==> config.mk <==
export PLATFORM = ihp-sg13g2
export DESIGN_NAME = bounce_sprite_engine
export DESIGN_NICKNAME = d
export VERILOG_FILES = /design/src/rtl/bounce_sprite_engine.sv
export SDC_FILE = /design/constraint.sdc
export NUM_CORES = 1
export LEC_CHECK = 0
export BUFFER_PORTS_ARGS = -buffer_cell sg13g2_buf_2
export CAP_MARGIN = 40
export CORE_MARGIN = 20
export CORE_UTILIZATION = 29
export DETAILED_ROUTE_END_ITERATION = 10
export SYNTH_ARGS = -nofsm -noshare
export SYNTH_HDL_FRONTEND = slang
export SYNTH_SLANG_ARGS = --single-unit
==> constraint.sdc <==
create_clock -name clk -period 3.4 [get_ports clk]
set_clock_uncertainty 0.2 [all_clocks]
set_input_delay 0.68 -clock clk [delete_from_list [all_inputs] [get_ports clk]]
set_output_delay 0.68 -clock clk [all_outputs]
set_load 0.02 [all_outputs]
==> src/rtl/bounce_sprite_engine.sv <==
// ---------------------------------------------------------------------------
// bounce_sprite_engine
// Draws N_SPRITES solid squares that bounce inside the visible area.
// Once per frame, a short sweep moves each sprite in turn, one sprite per
// clock. A registered pixel path colours the beam position from the current
// sprite positions.
//
// Ports
//   clk          : single clock, rising edge
//   rst_n        : synchronous active-low reset
//   frame_start  : one-cycle pulse at the start of vertical blanking
//   pause        : inhibits the position update sweep
//   pix_x, pix_y : current beam position (10 bits each)
//   video_active : beam is inside the visible area
//   rgb          : {R[1:0],G[1:0],B[1:0]}, one cycle after pix_x/pix_y
//   busy         : an update sweep is in progress
//   bounce_count : running count of wall hits, wraps modulo 256
//   collision    : an overlap pixel was drawn during the previous frame
// ---------------------------------------------------------------------------
module bounce_sprite_engine #(
   parameter int N_SPRITES = 4,
   parameter int SIZE      = 32,
   parameter int X_STEP    = 48,
   parameter int H_RES     = 640,
   parameter int V_RES     = 480
) (
   input  logic       clk,
   input  logic       rst_n,
   input  logic       frame_start,
   input  logic       pause,
   input  logic [9:0] pix_x,
   input  logic [9:0] pix_y,
   input  logic       video_active,
   output logic [5:0] rgb,
   output logic       busy,
   output logic [7:0] bounce_count,
   output logic       collision
);

   localparam int KW = (N_SPRITES > 1) ? $clog2(N_SPRITES) : 1;
   // Positions are widened to 12 signed bits so that pos +/- speed never wraps.
   localparam logic signed [11:0] X_LIM  = 12'(H_RES - SIZE);
   localparam logic signed [11:0] Y_LIM  = 12'(V_RES - SIZE);
   localparam logic signed [11:0] SIZE_S = 12'(SIZE);

   typedef enum logic {S_IDLE, S_UPDATE} state_t;

   state_t              r_state, w_state_nxt;
   logic [KW-1:0]       r_k, w_k_nxt;
   logic signed [10:0]  r_x [N_SPRITES];
   logic signed [9:0]   r_y [N_SPRITES];
   logic [N_SPRITES-1:0] r_dx, r_dy;
   logic [7:0]          r_bounce;
   logic [5:0]          r_rgb;
   logic                r_overlap;
   logic                r_collision;

   logic signed [11:0]  w_xe [N_SPRITES];
   logic signed [11:0]  w_ye [N_SPRITES];
   logic signed [11:0]  w_px, w_py;
   logic signed [11:0]  w_sx, w_sy, w_tx, w_ty;
   logic signed [10:0]  w_nx;
   logic signed [9:0]   w_ny;
   logic                w_ndx, w_ndy, w_bx, w_by;
   logic [N_SPRITES-1:0] w_hit;
   logic [3:0]          w_cnt;
   logic [2:0]          w_idx;

   function automatic logic [5:0] palette(input logic [2:0] idx);
      case (idx)
         3'd0:    return 6'b110000;
         3'd1:    return 6'b001100;
         3'd2:    return 6'b000011;
         3'd3:    return 6'b111100;
         3'd4:    return 6'b110011;
         3'd5:    return 6'b001111;
         3'd6:    return 6'b010101;
         default: return 6'b101010;
      endcase
   endfunction

   // -------------------------------------------------------------- FSM
   always_comb begin
      // NOTE: every output of this block gets a default first, so no path
      // leaves a variable unassigned and no latch is inferred.
      w_state_nxt = r_state;
      w_k_nxt     = r_k;
      case (r_state)
         S_IDLE: begin
            if (frame_start && !pause) begin
               w_state_nxt = S_UPDATE;
               w_k_nxt     = '0;
            end
         end
         S_UPDATE: begin
            if (r_k == KW'(N_SPRITES - 1)) begin
               w_state_nxt = S_IDLE;
               w_k_nxt     = '0;
            end else begin
               w_k_nxt = r_k + 1'b1;
            end
         end
         default: w_state_nxt = S_IDLE;
      endcase
   end

   assign busy = (r_state == S_UPDATE);

   // ------------------------------------------------ sign-extended positions
   for (genvar g = 0; g < N_SPRITES; g++) begin : g_ext
      assign w_xe[g] = {r_x[g][10], r_x[g]};
      assign w_ye[g] = {{2{r_y[g][9]}}, r_y[g]};
   end

   // ------------------------------------------- motion of sprite r_k
   assign w_sx = 12'(r_k) + 12'sd2;
   assign w_sy = 12'(r_k) + 12'sd1;
   assign w_tx = r_dx[r_k] ? (w_xe[r_k] + w_sx) : (w_xe[r_k] - w_sx);
   assign w_ty = r_dy[r_k] ? (w_ye[r_k] + w_sy) : (w_ye[r_k] - w_sy);

   always_comb begin
      w_nx  = w_tx[10:0];
      w_ndx = r_dx[r_k];
      w_bx  = 1'b0;
      if (r_dx[r_k] && (w_tx >= X_LIM)) begin
         w_nx  = 11'(X_LIM);
         w_ndx = 1'b0;
         w_bx  = 1'b1;
      end else if (!r_dx[r_k] && (w_tx <= 12'sd0)) begin
         w_nx  = '0;
         w_ndx = 1'b1;
         w_bx  = 1'b1;
      end

      w_ny  = w_ty[9:0];
      w_ndy = r_dy[r_k];
      w_by  = 1'b0;
      if (r_dy[r_k] && (w_ty >= Y_LIM)) begin
         w_ny  = 10'(Y_LIM);
         w_ndy = 1'b0;
         w_by  = 1'b1;
      end else if (!r_dy[r_k] && (w_ty <= 12'sd0)) begin
         w_ny  = '0;
         w_ndy = 1'b1;
         w_by  = 1'b1;
      end
   end

   always_ff @(posedge clk) begin
      // NOTE: state is updated with non-blocking assignments so every
      // register samples values from before this edge.
      if (!rst_n) begin
         r_state  <= S_IDLE;
         r_k      <= '0;
         r_bounce <= '0;
         // NOTE: the position array is a handful of flops, not a RAM, so it
         // is reset explicitly to give a deterministic starting layout.
         for (int i = 0; i < N_SPRITES; i++) begin
            r_x[i]  <= 11'(i * X_STEP);
            r_y[i]  <= 10'(16 * i);
            r_dx[i] <= 1'b1;
            r_dy[i] <= ~i[0];
         end
      end else begin
         r_state <= w_state_nxt;
         r_k     <= w_k_nxt;
         // Positions only move inside the sweep, so they are stable while
         // the beam is drawing.
         if (r_state == S_UPDATE) begin
            r_x[r_k]  <= w_nx;
            r_y[r_k]  <= w_ny;
            r_dx[r_k] <= w_ndx;
            r_dy[r_k] <= w_ndy;
            r_bounce  <= r_bounce + 8'(w_bx) + 8'(w_by);
         end
      end
   end

   // ------------------------------------------------------ pixel path
   assign w_px = {2'b00, pix_x};
   assign w_py = {2'b00, pix_y};

   for (genvar g = 0; g < N_SPRITES; g++) begin : g_hit
      assign w_hit[g] = (w_px >= w_xe[g]) && (w_px < w_xe[g] + SIZE_S) &&
                        (w_py >= w_ye[g]) && (w_py < w_ye[g] + SIZE_S);
   end

   // Only the hit count and the index of a single hit matter for colour.
   always_comb begin
      w_cnt = '0;
      w_idx = '0;
      for (int i = 0; i < N_SPRITES; i++) begin
         if (w_hit[i]) begin
            w_cnt = w_cnt + 4'd1;
            w_idx = 3'(i);
         end
      end
   end

   always_ff @(posedge clk) begin
      if (!rst_n) begin
         r_rgb       <= '0;
         r_overlap   <= 1'b0;
         r_collision <= 1'b0;
      end else begin
         if (!video_active || (w_cnt == 4'd0)) r_rgb <= '0;
         else if (w_cnt == 4'd1)               r_rgb <= palette(w_idx);
         else                                  r_rgb <= 6'b111111;

         // The frame boundary hand-off wins over a same-cycle overlap.
         if (frame_start) begin
            r_collision <= r_overlap;
            r_overlap   <= 1'b0;
         end else if (video_active && (w_cnt > 4'd1)) begin
            r_overlap <= 1'b1;
         end
      end
   end

   assign rgb          = r_rgb;
   assign bounce_count = r_bounce;
   assign collision    = r_collision;

endmodule

Word-level counts from Yosys, hierarchy flattened
Memories as Yosys holds them, arrays and structs flattened.
Cells that the tools add are included.
{ "word_totals": {"reg_bits": 27, "latch_bits": 0, "ramBits": 84, "mem_bits_ro": 0, "out_inout_bits": 16, "mem_count": 2} }
{ "memory_table": {"columns": ["name", "words", "width", "read_ports", "rd_clocked_by_memory_dff", "write_ports", "line_no", "text"], "rows": [
  ["r_x", 4, 11, 4, 0, 4, "50", "logic signed [10:0] r_x [N_SPRITES];"],
  ["r_y", 4, 10, 4, 0, 4, "51", "logic signed [9:0] r_y [N_SPRITES];"]
]} }
{ "classes": {"n_addsub": 20, "multipliers": 0, "div_mod_pow": 0, "order_cmp": 24, "n_eq_ne": 9, "n_shift": 0, "muxes": 53, "bitwise_logic": 3, "reduce_logical": 30} }
{ "op_table": {"columns": ["operator", "count"], "rows": [
  ["two-way mux 12 bit", 6],
  ["adder 11 x 7 -> 12 bit, second input constant", 4],
  ["binary-select mux 12 bit (select 2 bit)", 2],
  ["less-than comparator 11 x 12 -> 1 bit", 4],
  ["adder 10 x 7 -> 11 bit, second input constant", 4],
  ["greater-or-equal comparator 11 x 10 -> 1 bit", 4],
  ["greater-or-equal comparator 11 bit", 4],
  ["less-than comparator 11 bit", 4],
  ["case mux 6 bit (7 select lines)", 1],
  ["two-way mux 11 bit", 3],
  ["two-way mux 10 bit", 3],
  ["adder 12 x 4 -> 12 bit", 2],
  ["<= comparator 12 x 1 -> 1 bit, second input constant", 2],
  ["subtractor 12 x 4 -> 12 bit", 2],
  ["two-way mux 1 bit", 21],
  ["logical AND 1 bit", 19],
  ["adder 8 x 1 -> 8 bit", 2],
  ["adder 4 x 1 -> 4 bit, second input constant", 3],
  ["greater-or-equal comparator 12 x 10 -> 1 bit, second input constant", 1],
  ["greater-or-equal comparator 12 x 11 -> 1 bit, second input constant", 1],
  ["two-way mux 4 bit", 3],
  ["OR reduction 11 bit", 1],
  ["OR reduction 10 bit", 1],
  ["equality test 3 bit, second input constant", 3],
  ["27 further kinds", 39]
]} }

Logic depth before layout (Yosys ltp)
An unclocked memory read counts as a cell.
{ "logic_depth": {"depth_word": 16, "ltp_mapped": 18, "mapped_depth_nobuf": 12} }

Worst setup path before layout
No wires, ideal clock.
{ "synth_timing": {"path_kind": "reg-to-reg", "startpoint": "reg r_k[1]", "endpoint": "reg r_bounce[6] (netlist: bounce_count[6])", "setup_time_ns": 0.122, "t_arrival_ns": 2.251, "path_slack_ns": 0.828, "path_stages_with_launch": 17, "path_cell_list": "dfrbpq_1 buf_16 buf_16 buf_16 buf_2 mux4_1 buf_1 or2_1 or4_1 a22oi_1 and2_1 nand4_1 a22oi_1 and3_1 buf_8 and4_1 mux2_1"} }
{ "synth_via": {"elab_chain_cells": 12, "elab_cells_between_ends": 35, "cone_classes": "add/sub (8); order compare (4); mux (16); bitwise (1); reduce/logical (6)"} }
{ "synth_lines": {"columns": ["item", "line_no", "text"], "rows": [
  ["from (decl)", "49", "logic [KW-1:0] r_k, w_k_nxt;"],
  ["from (signal assigned)", "166", "r_k <= w_k_nxt;"],
  ["NOT 2 -> 3 bit (not written as such)", "118, 119", null],
  ["binary-select mux 12 bit (select 2 bit)", "118", "assign w_tx = r_dx[r_k] ? (w_xe[r_k] + w_sx) : (w_xe[r_k] - w_sx);"],
  ["two-way mux 12 bit (not written as such) (2 in series)", "118", null],
  ["subtractor 12 x 4 -> 12 bit / adder 12 x 4 -> 12 bit (equally long branches)", "118", null],
  ["two-way mux 12 bit", "118", null],
  ["<= comparator 12 x 1 -> 1 bit", "129", "end else if (!r_dx[r_k] && (w_tx <= 12'sd0)) begin"],
  ["logical AND 1 bit", "129", null],
  ["two-way mux 1 bit", "129", null],
  ["two-way mux 1 bit", "125", "if (r_dx[r_k] && (w_tx >= X_LIM)) begin"],
  ["adder 8 x 1 -> 8 bit", "174", "r_bounce <= r_bounce + 8'(w_bx) + 8'(w_by);"],
  ["adder 8 x 1 -> 8 bit (*)", "174", null],
  ["to (signal assigned)", "174", null],
  ["to (decl)", "53", "logic [7:0] r_bounce;"]
]} }
Mark *: on every way between the ends. The rest lies on a longest branch, timed or not. The select of a mux whose other input is x is not followed.
A chain may end at the register's enable or synchronous reset.

Worst setup path after layout
{ "layout_timing": {"startpoint": "reg r_k[0]", "endpoint": "reg r_bounce[6] (netlist: bounce_count[6])"} }
The elaborated chain is that of the path after synthesis.

==> impl_metrics.csv <==
group,metric,value,unit
outcome,status,"finished with violations",
outcome,violations,"fanout limit",
sta,clock.fmax,322.5,MHz
cells_and_area,diodes,0,
die,io_pins,41,
clock_tree,clkTransAtPathRegs,30,ps
pwr,internal_power,2.534,mW
route,vias,9321,
cells_and_area,layout_commonest_cell,"o21ai_1",
route,antenna_left,0,
synthesis,synthCells,1276,
hold_path,hold_path_depth,2,
pwr,p_clk_frac,0.348,
grt,grt_pass1_wl,61220,um
placed_design,gp_congestion,0.4790,
sta,finalSetupTns,0,ps
cells_and_area,final_cell_mix,"o21ai_1 (168), nand2_1 (161), dfrbpq_1 (108), tiehi (108), a21oi_1 (96)",
worst_setup_path,reg2reg_depth,13,
die,rows,62,
die,taps,0,
clock_tree,cts_hold_buf,0,
synthesis,ys_seq_elements,108,
route,metal3_wirelength,18940,um
worst_setup_path,critPathArrivalTime,3080,ps
pwr,swShare,0.1888,
clock_tree,numCtsBuffers,17,
die,core-area,56250,um^2
route,wire_per_inst,28.43,um
die,die_x,280.5,um
pwr,pwr-share-comb,0.102,
sta,drv_fanout,1,
worst_setup_path,path_common_cell,"a221oi_1",
clock_tree,cts-root-buf,"buf_8",
worst_setup_path,critPathRequiredTime,3380,ps
synthesis,ys_types,38,
sta,hold_viol,0,
grt,antenna_found_initial,0,
pwr,power.total,3.127,mW
sta,final_min_period_over_clock_period,0.9119,
sta,post-route-min-period,3100,ps
placed_design,portBuffers,40,
sta,rsz0062_at_grt,"no",
synthesis,synth_compound_area_frac,0.2274,
worst_setup_path,critPathKind,"flip-flop to flip-flop",
grt,grt_max_degree,17,
grt,overflow,0,
clock_tree,ctsHtreeMaxLevel,4,
pwr,p_switching,0.5904,mW
route,vias_per_cell,6.667,
pwr,cellPowerDensity,173.1,nW/um^2
sta,relSlewSlack,0.7683,
pwr,pwr-share-seq,0.550,
pwr,peakVddDrop,0.006268,V
route,routed_wl,39750,um
sta,setup_viol,0,
synthesis,synth-simple-area-share,0.2687,
cells_and_area,drive_gt1_frac,0.05794,
route,wl_metal4,1822,um
die,initial_core_util,0.2983,
worst_setup_path,crit_fanout,8,
route,drt-metal2-wl,18900,um
synthesis,ys.warnings.count,1,
clock_tree,cts_resized,0,
route,drtPass1Iterations,5,
route,drtIter0Drc,634,
synthesis,syn_avg_cell_area,13.15,um^2
clock_tree,clk_latency,320,ps
hold_path,min_path_type,"flip-flop to flip-flop",
worst_setup_path,slowest_stage,"nand4_1",
worst_setup_path,max_stage_delay,290,ps
clock_tree,cts_setup_buffers,0,
grt,grt_pass1_vias,9034,
placed_design,place_inst,1377,
job,maxCapViolCount,0,
route,drc_errors,0,
cells_and_area,area_delta_synth_final,7.700,%
cells_and_area,num-fill-cells,3837,
synthesis,synthMuxAreaShare,0.06403,
clock_tree,cts_tree,"built",
grt,grt.total_usage,0.06689,
synthesis,synth_comb_area_leader,"simple AND/OR/NAND/NOR gates",
clock_tree,cts.sinks,108,
cells_and_area,stdcell_count,1398,
die,die_h,280.5,um
synthesis,syn_area,16780,um^2
die,die-area,78700,um^2
clock_tree,cts_buffer_depth,2,
cells_and_area,nets,1421,
placed_design,dp_hpwl,31660,um
pwr,power_leakage,2433,nW
sta,slew_violations,0,
worst_setup_path,end_kind,"flip-flop",
worst_setup_path,worstPathCellList,"buf_2 -> buf_1 -> mux4_1 -> nand2_1 -> nor3_1 -> a221oi_1 -> nand3b_1 -> and2_1 -> a221oi_1 -> nand4_1 -> and3_1 -> and4_1 -> mux2_1",
synthesis,synthFlopType,"dfrbpq_1",
worst_setup_path,startpoint_type,"flip-flop",
synthesis,synthXorXnorAreaFrac,0.02596,
synthesis,yosysSeqAreaShare,0.3154,
sta,tightest_slew,581.0,ps
==> worst max-delay path, delay by kind of cell (launching register included) <==
| kind | cells | cell delay [ps] |
|---|---|---|
| flip-flops | 1 | 280 |
| multiplexers | 2 | 400 |
| AO/OA/AOI/OAI | 2 | 420 |
| buffers and inverters | 2 | 410 |
| AND/OR/NAND/NOR | 7 | 1260 |
==> layer usage <==
metal,global-route usage,vias to the layer above,part of all wire
Metal5,0,-,0.0019
Metal4,0.003065,10,0.046
Metal3,0.1157,318,0.48
Metal2,0.1524,4322,0.48
Metal1,-,4671,-
==> cell usage after synthesis (23+ instances only) <==
master,instances,area share
a221oi_1,33,0.029
buf_1,97,0.042
inv_1,89,0.029
nand4_1,24,0.016
dfrbpq_1,108,0.32
a22oi_1,51,0.033
a21oi_1,96,0.052
nor3_1,31,0.017
nand3_1,34,0.018
nor2_1,87,0.038
and2_1,31,0.017
xnor2_1,23,0.020
nand2_1,161,0.070
nand2b_1,44,0.024
a21o_1,26,0.020
nor2b_1,25,0.014
o21ai_1,168,0.091
==> through the flow <==
| stage | setup WS, ps | util | cell area (um^2) | hold WS, ps |
|---|---|---|---|---|
| floorplan | 827.7 | - | 17550 | 62.48 |
| global placement | 315.5 | 0.3075 | 17300 | 88.71 |
| detailed placement | 264.1 | 0.3075 | 17300 | 95.52 |
| CTS | 329.6 | 0.3213 | 18070 | 104.3 |
| global route | 41.52 | 0.3213 | 18070 | 122.5 |
| finish | 299.6 | 0.3213 | 18070 | 103.9 |
==> flip-flops by register name (all words and copies together) (netlist names) <==
name and count:
r_k 2, r_overlap 1, r_dy 4, r_y 40
collision 1, r_x 44, rgb 3, r_dx 4
bounce_count 8, busy 1
==> cells by family after synthesis <==
kind of cell	Yosys count
mux	35
flops	108
simple gates	517
buf+inv	207
compound gates	378
other cells	1
xor+xnor	30
==> power by group through the flow <==
stage	sequential (mW)	clock, mW	combinational, mW
2_1_floorplan	1.73	0	0.251
3_3_place_gp	1.74	0	0.308
3_5_place_dp	1.74	0	0.313
4_1_cts	1.72	1.11	0.315
5_1_grt	1.72	1.16	0.354
6_report	1.72	1.09	0.320
==> final timing paths <==
| check | from | to | slack (ps) |
|---|---|---|---|
| hold reg to reg | r_y[1][1] | r_y[1][1] | 100 |
| hold / removal | r_y[1][1] | r_y[1][1] | 100 |
| setup reg to reg | r_k[0] | bounce_count[6] | 300 |
| setup / recovery | r_k[0] | bounce_count[6] | 300 |
==> area by class of cell <==
cell class                      count  area [um^2]  area share
Clock inverter                      4        21.77    0.001205
Multi-Input combinational cell    960         9834      0.5442
Tie cell                          108        783.8     0.04338
Inverter                           89        484.4     0.02681
Clock buffer                       17        749.3     0.04147
Timing Repair Buffer              112        905.4     0.05011
Sequential cell                   108         5291      0.2928
(Power assumes the default switching activity.)
